--- config.mk ---
export PLATFORM = ihp-sg13g2
export DESIGN_NAME = tnn_feature_loader
export DESIGN_NICKNAME = d
export VERILOG_FILES = /design/src/rtl/tnn_loader_pkg.sv /design/src/rtl/tnn_frame_buf.sv /design/src/rtl/tnn_feature_loader.sv
export SDC_FILE = /design/constraint.sdc
export NUM_CORES = 1
export LEC_CHECK = 0
export ABC_AREA = 1
export BUFFER_PORTS_ARGS = -buffer_cell sg13g2_buf_2
export CAP_MARGIN = 20
export CORE_MARGIN = 20
export CORE_UTILIZATION = 54
export CTS_CLUSTER_DIAMETER = 80
export DETAILED_ROUTE_END_ITERATION = 8
export PLACE_DENSITY = 0.81
export SLEW_MARGIN = 30
export SYNTH_ARGS = -nofsm -noshare
export SYNTH_HDL_FRONTEND = slang
export SYNTH_HIERARCHICAL = 1
export SYNTH_SLANG_ARGS = --single-unit
--- constraint.sdc ---
create_clock -name clk -period 2.02 [get_ports clk]
set_clock_uncertainty 0.2 [all_clocks]
set_input_delay 0.404 -clock clk [delete_from_list [all_inputs] [get_ports clk]]
set_output_delay 0.404 -clock clk [all_outputs]
set_load 0.1 [all_outputs]
--- src/rtl/tnn_loader_pkg.sv ---
// tnn_loader_pkg: shared state encoding, default sizes and index-width helper for the feature loader
package tnn_loader_pkg;
  typedef enum logic [1:0] {FILL, HOLD, DRAIN} state_t;
  localparam int FEAT_W_DEF = 3;
  localparam int NUM_FEATURES_DEF = 6;
  function automatic int idx_w(input int n);
    return $clog2(n);
  endfunction
endpackage

--- src/rtl/tnn_frame_buf.sv ---
// tnn_frame_buf: one frame register {data, idx, state} stepped from a caller-chosen base snapshot
module tnn_frame_buf
  import tnn_loader_pkg::*;
#(
  parameter int NF = NUM_FEATURES_DEF,
  parameter int FW = FEAT_W_DEF,
  parameter int IW = idx_w(NF),
  parameter int SW = NF * FW + IW + 2
) (
  input  logic          clk,
  input  logic          rst,
  input  logic          clr_i,
  input  logic          wr_i,
  input  logic [FW-1:0] data_i,
  input  logic          last_i,
  input  logic [SW-1:0] base_i,
  output logic [SW-1:0] snap_o,
  output logic          err_o
);
  localparam logic [IW-1:0] LAST = IW'(NF - 1);
  logic [SW-1:0]    snap_q;
  logic [NF*FW-1:0] data_d;
  logic [IW-1:0]    idx_c, idx_d;
  state_t           st_c, st_d;
  // base_i lets the top hand this buffer another buffer's contents (shadow promotion)
  always_comb begin
    {data_d, idx_c} = base_i[SW-1:2];
    st_c = state_t'(base_i[1:0]);
    if (clr_i) begin
      idx_c = '0;
      st_c = FILL;
    end
    idx_d = idx_c;
    st_d = st_c;
    err_o = 1'b0;
    if (wr_i && st_c != HOLD) begin
      if (st_c == FILL) data_d[idx_c*FW +: FW] = data_i;
      idx_d = st_c == FILL ? idx_c + IW'(1) : '0;
      if (last_i) begin
        idx_d = '0;
        st_d = (st_c == FILL && idx_c == LAST) ? HOLD : FILL;
        err_o = st_c == FILL && idx_c != LAST;
      end else if (st_c == FILL && idx_c == LAST) begin
        st_d = DRAIN;
        err_o = 1'b1;
      end
    end
  end
  always_ff @(posedge clk) snap_q <= rst ? '0 : {data_d, idx_d, st_d};
  assign snap_o = snap_q;
endmodule

--- src/rtl/tnn_feature_loader.sv ---
// tnn_feature_loader: serial feature stream to parallel frame loader; TNN_LOADER_DBUF_EN adds a shadow buffer
module tnn_feature_loader
  import tnn_loader_pkg::*;
#(
  parameter int NUM_FEATURES = NUM_FEATURES_DEF,
  parameter int FEAT_W = FEAT_W_DEF,
  parameter int CNT_W = 16
) (
  input  logic                           clk,
  input  logic                           rst,
  input  logic                           s_valid,
  output logic                           s_ready,
  input  logic [FEAT_W-1:0]              s_data,
  input  logic                           s_last,
  output logic                           m_valid,
  input  logic                           m_ready,
  output logic [NUM_FEATURES*FEAT_W-1:0] m_features,
  output logic                           err_len,
  output logic [CNT_W-1:0]               frame_cnt
);
  localparam int IW = idx_w(NUM_FEATURES);
  localparam int DW = NUM_FEATURES * FEAT_W;
  localparam int SW = DW + IW + 2;
  logic [SW-1:0]    p_snap;
  logic             p_err, s_err, p_hold, acc, dlv, err_len_q;
  logic [CNT_W-1:0] frame_cnt_q;
  assign p_hold = p_snap[1:0] == HOLD;
  assign m_valid = p_hold;
  assign m_features = p_snap[SW-1 -: DW];
  assign dlv = m_valid & m_ready;
  assign acc = s_valid & s_ready;
`ifdef TNN_LOADER_DBUF_EN
  logic [SW-1:0] s_snap;
  logic          s_hold;
  assign s_hold = s_snap[1:0] == HOLD;
  assign s_ready = !(p_hold && s_hold);
  // on delivery the primary restarts from the shadow, absorbing any beat arriving that same cycle
  tnn_frame_buf #(.NF(NUM_FEATURES), .FW(FEAT_W)) u_pri (
    .clk(clk), .rst(rst), .clr_i(1'b0), .wr_i(acc && (!p_hold || dlv)), .data_i(s_data),
    .last_i(s_last), .base_i(dlv ? s_snap : p_snap), .snap_o(p_snap), .err_o(p_err)
  );
  tnn_frame_buf #(.NF(NUM_FEATURES), .FW(FEAT_W)) u_shd (
    .clk(clk), .rst(rst), .clr_i(dlv), .wr_i(acc && p_hold && !dlv), .data_i(s_data),
    .last_i(s_last), .base_i(s_snap), .snap_o(s_snap), .err_o(s_err)
  );
`else
  assign s_ready = !p_hold;
  assign s_err = 1'b0;
  tnn_frame_buf #(.NF(NUM_FEATURES), .FW(FEAT_W)) u_pri (
    .clk(clk), .rst(rst), .clr_i(dlv), .wr_i(acc), .data_i(s_data),
    .last_i(s_last), .base_i(p_snap), .snap_o(p_snap), .err_o(p_err)
  );
`endif
  always_ff @(posedge clk) begin
    if (rst) begin
      err_len_q <= 1'b0;
      frame_cnt_q <= '0;
    end else begin
      err_len_q <= p_err | s_err;
      if (dlv) frame_cnt_q <= frame_cnt_q + CNT_W'(1);
    end
  end
  assign err_len = err_len_q;
  assign frame_cnt = frame_cnt_q;
endmodule
## Word-level counts from Yosys, hierarchy flattened

Cells that the tools add are included.
W data, S select, Z words.

| storage, ports and cells | value |
|---|---|
| bits in registers | 40 |

| cells by class | value |
|---|---|
| shift-type cells | 2 |
| multipliers | 1 |
| equal/unequal tests | 4 |
| reductions and logical operators | 7 |
| multiplexer cells | 12 |
| add/subtract/negate cells | 3 |
| bitwise operators | 3 |

Operators by type and width:

| cell | number |
|---|---|
| $neg A5 Y34 | 1 |
| $shift A3 B34 Y18 const A | 1 |
| $shiftx A3 B34 Y18 | 1 |
| $bwmux W18 | 1 |
| $add A16 B1 Y16 const B | 1 |
| $mux W3 | 4 |
| $mux W2 | 4 |
| $mul A3 B2 Y5 const B | 1 |
| $add A3 B1 Y3 const B | 1 |
| $eq A3 B3 Y1 const B | 1 |
| $logic_and A1 B1 Y1 | 3 |
| $mux W1 | 3 |
| $ne A3 B3 Y1 const B | 1 |
| $and A1 B1 Y1 | 2 |
| $eq A2 B1 Y1 const B | 1 |
| $logic_not A2 Y1 | 1 |
| $ne A2 B1 Y1 const B | 1 |
| $reduce_and A2 Y1 | 1 |
| $reduce_or A2 Y1 | 1 |
| $logic_not A1 Y1 | 1 |
| $not A1 Y1 | 1 |

## Longest topological paths before layout

Gate-level depths: netlist of run 1.

| logic depth | value |
|---|---|
| word-level depth | 8 |
| depth in mapped cells | 13 |
| mapped depth without buffers | 12 |

## Modules after synthesis

The synthesis of run 1 kept the hierarchy.

By module, submodules not included:

| module | area each (µm²) | cells each | instances | sequential area each (µm²) |
|---|---|---|---|---|
| tnn_frame_buf | 2102.9 | 139 | 1 | 1126.7 |
| tnn_feature_loader | 1400.7 | 88 | 1 | 832.8 |

## Worst setup path before layout of run 1

OpenSTA, ideal clock, no wires.

| timing path | value |
|---|---|
| kind | register -> output |
| start point | reg u_pri.snap_q[0] (netlist: u_pri/snap_o[0]) |
| end point | out s_ready |
| stages on the path, launching flop included | 4 |
| arrival time | 1509 ps |
| slack | -93 ps |
| data required time | 1416 ps |
| path through | dfrbpq_1 -> inv_1 -> nor2_1 -> inv_1 |

| on the way | value |
|---|---|
| cells in the longest elaborated chain, start to end | 2 |

RTL lines:

| element | line | text |
|---|---|---|
| start, declared | tnn_frame_buf.sv:21 | `logic [SW-1:0] snap_q;` |
| start signal, assigned | tnn_frame_buf.sv:49 | `always_ff @(posedge clk) snap_q <= rst ? '0 : {data_d, idx_d, st_d};` |
| $eq A2 B1 Y1 | tnn_feature_loader.sv:27 | `assign p_hold = p_snap[1:0] == HOLD;` |
| net m_valid | tnn_feature_loader.sv:15 | `output logic m_valid,` |
| $logic_not A1 Y1 | tnn_feature_loader.sv:47 | `assign s_ready = !p_hold;` |
| end, declared | tnn_feature_loader.sv:12 | `output logic s_ready,` |

The timed path passes the listed nets, and every way through them passes these cells.

## Final worst setup path of run 1

| timing path | value |
|---|---|
| start point | reg u_pri.snap_q[1] (netlist: u_pri/snap_o[1]) |
| end point | reg frame_cnt_q[15] (netlist: frame_cnt[15]) |

| on the way | value |
|---|---|
| cells in the longest elaborated chain, start to end | 2 |

RTL lines:

| element | line | text |
|---|---|---|
| $eq A2 B1 Y1 | tnn_feature_loader.sv:27 |  |
| $and A1 B1 Y1 | tnn_feature_loader.sv:30 | `assign dlv = m_valid & m_ready;` |
| end signal, assigned | tnn_feature_loader.sv:60 | `if (dlv) frame_cnt_q <= frame_cnt_q + CNT_W'(1);` |
| end, declared | tnn_feature_loader.sv:26 | `logic [CNT_W-1:0] frame_cnt_q;` |

No other way between the ends.
A chain may end at the register's enable or synchronous reset.

==> flow_metrics.py, run 1 <==
metrics = {
    "clocking": {
        "cts_resized": 0,
        "cts_max_path_buffers": 2,
        "hold_buffers": 0,
        "cts_setup_buffers": 0,
        "htreeDepth": 3,
        "cts_made_buffers": 9,
        "clock_latency_ns": 0.22,
        "clk_pin_slew_ns": 0.04,
        "cts_tree": "built",
        "clock_sinks": 40,
        "cts_root_buf": "buf_4",
    },
    "place": {
        "placed_area_mm2": 0.00422,
        "dp_hpwl_mm": 5.39,
        "dp_cells": 315,
        "gp_congestion": 0.490,
        "io_buffers": 44,
    },
    "timing": {
        "tightest_slew_ns": 0.257,
        "rsz0062_at_grt": "no",
        "setup_viol": 0,
        "fin_crit_ns": 1.84,
        "slew_violations": 0,
        "hold_viol_final": 0,
        "tns_ns": 0,
        "fin_crit_sh": 0.911,
        "fmax_ghz": 0.544,
        "drv_fanout": 0,
        "max_slew_margin": 0.897,
    },
    "critical_path": {
        "slowest_stage": "nand4_1",
        "r2r_cells": 10,
        "r2r-start": "u_pri/snap_o[1]",
        "required_ns": 1.91,
        "path_buf_inv": 1,
        "startpoint_type": "register",
        "critPathMaxStageDelay_ns": 0.25,
        "cp_max_fo": 4,
        "end_kind": "register",
        "worstPathArrival_ns": 1.73,
        "path_cells": "inv_2 > nand3_1 > nor2_2 > nand4_1 > nor3_2 > nand4_1 > nor3_2 > nand2_1 > nand2b_1 > nor2b_1",
        "startpoint": "u_pri/snap_o[1]",
        "rr_endpoint": "frame_cnt[15]",
        "worst-setup-path-type": "register to register",
        "rrSetupSlack_ns": 0.18,
        "crit_family": "simple AND/OR/NAND/NOR gates",
    },
    "die": {
        "core_mm2": 0.00606,
        "die_width_um": 121,
        "num_io_pins": 45,
        "start_util": 0.578,
        "dieArea_mm2": 0.0145,
        "taps": 0,
        "die_h_um": 121,
        "num_rows": 20,
    },
    "flow_run": {
        "maxCapViolCount": 0,
    },
    "global_route": {
        "grtUsagemetal4": 0.000333,
        "grt_pass1_vias": 1672,
        "metal2_usage": 0.177,
        "grt_max_degree": 9,
        "grt_pass1_wl_mm": 10.4,
        "antenna_found_initial": 0,
        "grt_overflow": 0,
        "track_usage": 0.0661,
        "metal3_usage": 0.0974,
        "top_usage_layer": "Metal2",
    },
    "final_layout": {
        "syn_to_final_growth_pct": 24.3,
        "fin_cells": 324,
        "num-nets-final": 334,
        "drive_above_1_share": 0.216,
        "fin_area_mm2": 0.00435,
        "n_antenna_cell": 0,
    },
    "power": {
        "internal-power_uw": 1280,
        "power_density_mw_per_mm2": 356,
        "clkPwrFrac": 0.210,
        "power_switching_uw": 271,
        "ir_drop_mv": 4.17,
        "total_power_uw": 1550,
        "swShare": 0.175,
        "combPwrFrac": 0.085,
        "leakage_uw": 0.121,
        "seqPwrFrac": 0.705,
    },
    "drt": {
        "drt-total-wl_mm": 6.58,
        "ant_nets": 0,
        "drtIter0Drc": 88,
        "viasPerCell": 5.16,
        "vias": 1673,
        "drtPass1Iterations": 4,
        "drc": 0,
        "wl_per_cell_um": 20.3,
    },
    "yosys": {
        "synth_cell_types": 21,
        "synthCells": 227,
        "avgSynthCellArea_um2": 15.4,
        "yosysSeqAreaShare": 0.559,
        "yosysWarnings": 4,
        "syn_area_mm2": 0.00350,
        "synth_seq_cells": 40,
    },
    "hold_path": {
        "hp-start": "u_pri/snap_o[12]",
        "hold_path_class": "register to register",
        "whs_path_depth": 2,
        "min_to": "u_pri/snap_o[12]",
    },
    "run_status": {
        "status": "finished, final reports clean",
    },
}
-- cell type report --
cell class | instances | area (µm²)
Multi-Input combinational cell | 154 | 1340
Tie cell | 40 | 290
Clock buffer | 9 | 131
Sequential cell | 40 | 1960
Timing Repair Buffer | 54 | 474
Fill cell | 312 | 1710
Inverter | 27 | 163
-- per-layer routing --
metal | part of all wire | wire length (µm) | up-vias
Metal5 | 0 | 0 | -
Metal2 | 0.54 | 3570 | 716
Metal3 | 0.43 | 2810 | 35
Metal1 | - | - | 922
Metal4 | 0.029 | 190 | 0
-- Yosys cell counts (all sizes together) --
library cell | count | share of area
dfrbpq | 40 | 0.56
nor2 | 37 | 0.082
nand2 | 34 | 0.075
inv | 27 | 0.046
a21oi | 23 | 0.060
nor3 | 17 | 0.052
o21ai | 15 | 0.039
nand3 | 12 | 0.031
nor2b | 6 | 0.016
buf | 4 | 0.0088
nand2b | 4 | 0.010
nand4 | 3 | 0.0093
and2 | 2 | 0.0052
tiehi | 2 | 0.0041
a22oi | 1 | 0.0031
-- flip-flops by register name, summed over array words and instances (netlist names) --
name	flops
err_len	1
u_pri/snap_o	23
frame_cnt	16
-- power by group through the flow --
| stage | Clock [µW] | Sequential [µW] | Combinational (µW) |
|---|---|---|---|
| finish | 325 | 1090 | 132 |
| global route | 374 | 1090 | 143 |
| CTS | 339 | 1090 | 131 |
| detailed placement | 0 | 1100 | 130 |
| global placement | 0 | 1100 | 127 |
| floorplan | 0 | 1140 | 63.4 |
-- kinds of logic after synthesis --
| group | share of synthesized area |
|---|---|
| AND/OR/NAND/NOR | 0.280 |
| other | 0.00414 |
| buffers and inverters | 0.0549 |
| flip-flops | 0.559 |
| AO/OA/AOI/OAI | 0.101 |
-- how the worst max path moves through the flow --
stage	end	slack, ns	cells after the start
2_1_floorplan	s_ready	0.08	3
3_3_place_gp	frame_cnt[13]	0.12	10
3_5_place_dp	frame_cnt[15]	-0.02	10
4_1_cts	frame_cnt[15]	0.18	10
5_1_grt	frame_cnt[15]	0.04	10
6_report	frame_cnt[15]	0.18	10
-- worst reg2reg max path, stage by stage, from the launching register on --
cell,delay (ns)
dfrbpq_1,0.22
inv_2,0.04
nand3_1,0.15
nor2_2,0.09
nand4_1,0.19
nor3_2,0.17
nand4_1,0.25
nor3_2,0.18
nand2_1,0.09
nand2b_1,0.05
nor2b_1,0.09
-- cells in the final DEF (no fill, tap or decap), types with 5 or more instances in the layout --
cell	instances
buf_2	45
dfrbpq_1	40
tiehi	40
nor2_1	32
nand2_1	30
inv_1	24
a21oi_1	23
o21ai_1	15
nor3_1	13
nand3_1	12
buf_4	9
buf_1	9
nor2b_1	6
nor2_2	5
-- through the flow --
step / hold WS (ns) / utilization / setup slack, ns
after CTS: 0.0917 / 0.719 / 0.181
after detailed placement: 0.0798 / 0.697 / -0.0167
after global routing: 0.109 / 0.719 / 0.0415
after global placement: 0.0758 / 0.697 / 0.119
after floorplan: 0.107 / - / 0.0797
final: 0.0905 / 0.719 / 0.181
No activity file was read; power rests on OpenSTA's default activity.
==> run 2: changes to the inputs <==
==> constraint.sdc (replaced) <==
create_clock -name clk -period 2.02 [get_ports clk]
set_clock_uncertainty 0.2 [all_clocks]
set_input_delay 0.505 -clock clk [delete_from_list [all_inputs] [get_ports clk]]
set_output_delay 0.505 -clock clk [all_outputs]
set_load 0.1 [all_outputs]
==> run 2 against run 1 <==
Clock power is essentially flat. Sequential power is essentially flat. Critical path depth is the same. Clock-buffer cell count is the same. Critical endpoint unchanged. Largest power group unchanged. Highest routed layer unchanged.
==> flow_metrics.py, run 2 (synthesis results as in run 1) <==
metrics = {
    "critical_path": {
        "critPathMaxStageDelay_ns": 0.21,
        "path_buf_inv": 1,
        "startpoint_type": "input port",
        "slowest_stage": "nand4_1",
        "cp_max_fo": 4,
        "crit_family": "simple AND/OR/NAND/NOR gates",
        "worst-setup-path-type": "input port to register",
        "required_ns": 1.92,
        "worstPathArrival_ns": 1.66,
        "path_cells": "buf_2 > nand3_1 > nor2_2 > nand4_1 > nor3_2 > nand4_1 > nor3_2 > nand2_1 > nand2b_1 > nor2b_1",
        "end_kind": "register",
        "cp.depth": 10,
        "r2r_cells": 10,
    },
    "global_route": {
        "grt_pass1_wl_mm": 10.1,
        "antenna_found_initial": 0,
        "track_usage": 0.0634,
        "grt_max_degree": 9,
        "grt_pass1_vias": 1749,
        "grt_overflow": 0,
    },
    "clocking": {
        "hold_buffers": 0,
        "cts_root_buf": "buf_4",
        "cts_made_buffers": 9,
        "htreeDepth": 3,
        "cts_resized": 0,
        "clock_sinks": 40,
        "clk_pin_slew_ns": 0.04,
        "cts_setup_buffers": 0,
        "cts_max_path_buffers": 2,
        "cts_tree": "built",
        "clock_latency_ns": 0.22,
    },
    "timing": {
        "setup_slack_ns": 0.260,
        "setup_viol": 0,
        "fin_crit_ns": 1.76,
        "fmax_ghz": 0.568,
        "fin_crit_sh": 0.871,
        "slew_violations": 0,
        "max_slew_margin": 0.898,
        "hold_viol_final": 0,
        "tightest_slew_ns": 0.255,
        "drv_fanout": 0,
        "tns_ns": 0,
        "rsz0062_at_grt": "no",
    },
    "hold_path": {
        "hold_path_class": "register to register",
        "whs_path_depth": 2,
    },
    "final_layout": {
        "syn_to_final_growth_pct": 25.5,
        "largest_register_ffs": 23,
        "layout_common_cells": "45 x buf_2, 40 x dfrbpq_1, 40 x tiehi, 31 x nor2_1, 30 x nand2_1",
        "fin_area_mm2": 0.00440,
        "regArea_mm2": 0.00196,
        "drive_above_1_share": 0.220,
        "multiInputGateArea_mm2": 0.00134,
        "fin_cells": 327,
        "num-nets-final": 337,
        "fillCellCount": 326,
        "n_antenna_cell": 0,
        "layout_commonest_cell": "buf_2",
    },
    "power": {
        "total_power_uw": 1550,
        "seqPwrFrac": 0.703,
        "clkPwrFrac": 0.211,
        "power_density_mw_per_mm2": 353,
        "combPwrFrac": 0.086,
        "swShare": 0.176,
        "internal-power_uw": 1280,
        "leakage_uw": 0.119,
        "power_switching_uw": 273,
        "ir_drop_mv": 2.95,
    },
    "flow_run": {
        "maxCapViolCount": 0,
    },
    "drt": {
        "wl_per_cell_um": 19.5,
        "drt-total-wl_mm": 6.38,
        "drc": 0,
        "drtIter0Drc": 52,
        "viasPerCell": 5.22,
        "vias": 1706,
        "ant_nets": 0,
        "drtPass1Iterations": 4,
    },
    "die": {
        "taps": 0,
        "dieArea_mm2": 0.0145,
        "num_io_pins": 45,
        "start_util": 0.578,
        "core_mm2": 0.00606,
        "die_h_um": 121,
        "num_rows": 20,
        "die_width_um": 121,
    },
    "place": {
        "dp_cells": 318,
        "placed_area_mm2": 0.00427,
        "io_buffers": 44,
        "dp_hpwl_mm": 5.23,
        "gp_congestion": 0.491,
        "place_ws_ns": 0.0234,
    },
    "run_status": {
        "status": "finished, final reports clean",
    },
}
-- run 2: path summary, 6_finish.rpt --
check,slack (ns),end,startpoint
min,0.09,u_pri/snap_o[11],u_pri/snap_o[11]
max,0.26,frame_cnt[15],m_ready
min reg2reg,0.09,u_pri/snap_o[11],u_pri/snap_o[11]
max reg2reg,0.35,frame_cnt[15],u_pri/snap_o[1]
-- run 2: per-stage QoR --
stage	util	hold slack, ns
floorplan	-	0.107
global placement	0.704	0.0765
detailed placement	0.704	0.0800
CTS	0.725	0.0926
global route	0.725	0.104
finish	0.725	0.0912
-- run 2: final cells by class --
type / count / area share
clock buffer: 9 / 0.0297
inverter: 27 / 0.0371
multi-input combinational: 154 / 0.305
sequential: 40 / 0.446
tie: 40 / 0.0660
timing repair buffer: 57 / 0.116
-- run 2: routing by layer --
layer,GRT usage,wire length (µm),vias to the layer above
Metal5,0,0,-
Metal4,0,115,0
Metal3,0.0994,2750,33
Metal2,0.162,3520,741
Metal1,-,-,932
-- run 2: power by group through the flow --
stage | combinational, µW | sequential (µW) | clock (µW)
finish | 133 | 1090 | 328
global route | 145 | 1090 | 368
CTS | 133 | 1090 | 337
detailed placement | 132 | 1100 | 0
global placement | 131 | 1100 | 0
floorplan | 63.7 | 1140 | 0
-- run 2: worst reg2reg max path, stage by stage, from the launching register on --
cell      delay [ns]
dfrbpq_1        0.22
inv_2           0.04
nand3_1         0.13
nor2_2          0.08
nand4_1         0.13
nor3_2          0.13
nand4_1         0.21
nor3_2          0.18
nand2_1         0.10
nand2b_1        0.05
nor2b_1         0.09
==> run 3: changes to the inputs <==
--- a/config.mk
+++ b/config.mk
@@ -6,15 +6,14 @@
 export NUM_CORES = 1
 export LEC_CHECK = 0
 export ABC_AREA = 1
-export BUFFER_PORTS_ARGS = -buffer_cell sg13g2_buf_2
 export CAP_MARGIN = 20
 export CORE_MARGIN = 20
-export CORE_UTILIZATION = 54
+export CORE_UTILIZATION = 61
 export CTS_CLUSTER_DIAMETER = 80
 export DETAILED_ROUTE_END_ITERATION = 8
+export DONT_BUFFER_PORTS = 1
 export PLACE_DENSITY = 0.81
 export SLEW_MARGIN = 30
 export SYNTH_ARGS = -nofsm -noshare
 export SYNTH_HDL_FRONTEND = slang
-export SYNTH_HIERARCHICAL = 1
 export SYNTH_SLANG_ARGS = --single-unit
==> run 3 against run 2 <==
Synthesized area down 1.3%. Largest cell class unchanged. Clock power shrank 2%. Hold slack improved by 0.046 ns. Sequential power hardly changed. Critical path type unchanged.
==> flow_metrics.py, run 3 <==
metrics = {
    "run_status": {
        "status": "finished, final reports clean",
    },
    "yosys": {
        "synth_seq_cells": 40,
        "synth_top_cells_by_area": "dfrbpq_1 57%, inv_1 6.1%, nor2_1 6.1%, o21ai_1 6.0%, a21oi_1 5.8%",
        "syn_area_mm2": 0.00346,
        "synth_top_area_frac": 0.567,
        "synth_cell_types": 21,
        "yosysWarnings": 1,
        "synth-main-ff-cell": "dfrbpq_1",
        "yosysTopAreaCell": "dfrbpq_1",
        "synthCells": 229,
        "synthMostInstantiatedCell": "dfrbpq_1",
        "yosysSeqAreaShare": 0.567,
        "avgSynthCellArea_um2": 15.1,
        "yosys-top-cells-count": "40 x dfrbpq_1, 39 x inv_1, 29 x nor2_1, 23 x o21ai_1",
    },
    "global_route": {
        "grt_max_degree": 21,
        "grt_pass1_vias": 1483,
        "grt_overflow": 0,
        "grt_pass1_wl_mm": 9.24,
        "track_usage": 0.0631,
        "antenna_found_initial": 0,
    },
    "place": {
        "dp_hpwl_mm": 4.51,
        "io_buffers": 0,
        "gp_congestion": 0.507,
        "dp_cells": 265,
    },
    "die": {
        "taps": 0,
        "die_width_um": 115,
        "start_util": 0.643,
        "die_h_um": 115,
        "dieArea_mm2": 0.0133,
        "num_rows": 19,
        "core_mm2": 0.00538,
        "num_io_pins": 45,
    },
    "clocking": {
        "clock_sinks": 40,
        "clk_pin_slew_ns": 0.04,
        "cts_made_buffers": 9,
        "htreeDepth": 3,
        "clock_latency_ns": 0.22,
        "cts_max_path_buffers": 2,
        "cts_resized": 0,
        "cts_tree": "built",
        "cts_root_buf": "buf_4",
        "cts_setup_buffers": 0,
        "hold_buffers": 0,
    },
    "timing": {
        "hold-worst-slack_ns": 0.137,
        "tightest_slew_ns": 0.484,
        "tns_ns": 0,
        "fin_crit_ns": 1.73,
        "setup_viol": 0,
        "fin_crit_sh": 0.859,
        "rsz0062_at_grt": "no",
        "hold_viol_final": 0,
        "slew_violations": 0,
        "max_slew_margin": 0.807,
        "drv_fanout": 0,
        "fmax_ghz": 0.577,
    },
    "final_layout": {
        "fillCellCount": 255,
        "syn_to_final_growth_pct": 11.5,
        "n_antenna_cell": 0,
        "fin_cells": 274,
        "final_util": 0.717,
        "drive_above_1_share": 0.0693,
        "layout_common_cells": "40 x dfrbpq_1, 40 x tiehi, 38 x inv_1, 28 x nor2_1, 23 x o21ai_1",
        "num-nets-final": 284,
        "largest_register_ffs": 23,
    },
    "power": {
        "leakage_uw": 0.109,
        "clkPwrFrac": 0.217,
        "swShare": 0.155,
        "power_density_mw_per_mm2": 386,
        "power_switching_uw": 230,
        "internal-power_uw": 1260,
        "seqPwrFrac": 0.756,
        "ir_drop_mv": 4.86,
        "combPwrFrac": 0.026,
    },
    "hold_path": {
        "hold_path_class": "input port to register",
    },
    "critical_path": {
        "worstPathArrival_ns": 1.64,
        "end_kind": "register",
        "cp_max_fo": 5,
        "startpoint_type": "input port",
        "worst-setup-path-type": "input port to register",
        "required_ns": 1.92,
    },
    "drt": {
        "ant_nets": 0,
        "drtIter0Drc": 30,
        "wl_per_cell_um": 20.9,
        "drc": 0,
        "vias": 1425,
        "drtPass1Iterations": 4,
        "viasPerCell": 5.20,
        "drt-total-wl_mm": 5.72,
    },
    "flow_run": {
        "maxCapViolCount": 0,
    },
}
## run 3: worst max-delay path, cell delays in order
cell and delay [ns]:
nand3_1 0.10, nor2_2 0.07, nand4_1 0.18, nor3_2 0.13
nand3_1 0.18, nor3_2 0.20, and2_1 0.15, nor2_1 0.05
nor2_2 0.06
## run 3: layout make-up
class | count | area [µm²] | area share
tie | 40 | 290 | 0.0753
sequential | 40 | 1960 | 0.508
multi-input combinational | 126 | 1110 | 0.288
timing repair buffer | 19 | 140 | 0.0362
clock buffer | 9 | 131 | 0.0339
inverter | 40 | 225 | 0.0584
## run 3: worst paths after layout
kind | startpoint | cells after the start | slack, ns | endpoint
max | m_ready | 9 | 0.29 | frame_cnt[14]
min | rst | 1 | 0.14 | u_pri.snap_o[0]
max reg2reg | u_pri.snap_o[1] | 10 | 0.32 | frame_cnt[14]
min reg2reg | u_pri.snap_o[3] | 2 | 0.14 | u_pri.snap_o[3]
## run 3: routing by layer
layer / track usage / part of all wire / wire [µm]
Metal5: 0 / 0 / 0
Metal4: 0 / 0.014 / 80
Metal3: 0.0969 / 0.43 / 2480
Metal2: 0.164 / 0.55 / 3160
## run 3: cell families (layout without fill, tap and decap cells)
kind of cell | after synthesis | count (layout) | share of synthesized area
buffers and inverters | 62 | 68 | 0.111
other | 1 | 40 | 0.00210
and+or+nand+nor | 79 | 79 | 0.194
AOI/OAI and AO/OA | 46 | 46 | 0.122
xor gates and xnor gates | 1 | 1 | 0.00420
DFF | 40 | 40 | 0.567
## run 3: power by group through the flow
stage	sequential (µW)	clock, µW	combinational, µW
floorplan	1100	0	69.7
global placement	1140	0	36.4
detailed placement	1140	0	37.3
CTS	1120	333	37.7
global route	1120	361	45.7
finish	1120	323	39.3
## run 3: stage by stage
stage               setup WS, ns  power, µW  cell area (µm²)
floorplan                 0.0810       1170             3740
global placement           0.146       1170             3720
detailed placement        0.0949       1180             3720
CTS                        0.280       1500             3860
global route               0.176       1530             3860
finish                     0.286       1490             3860
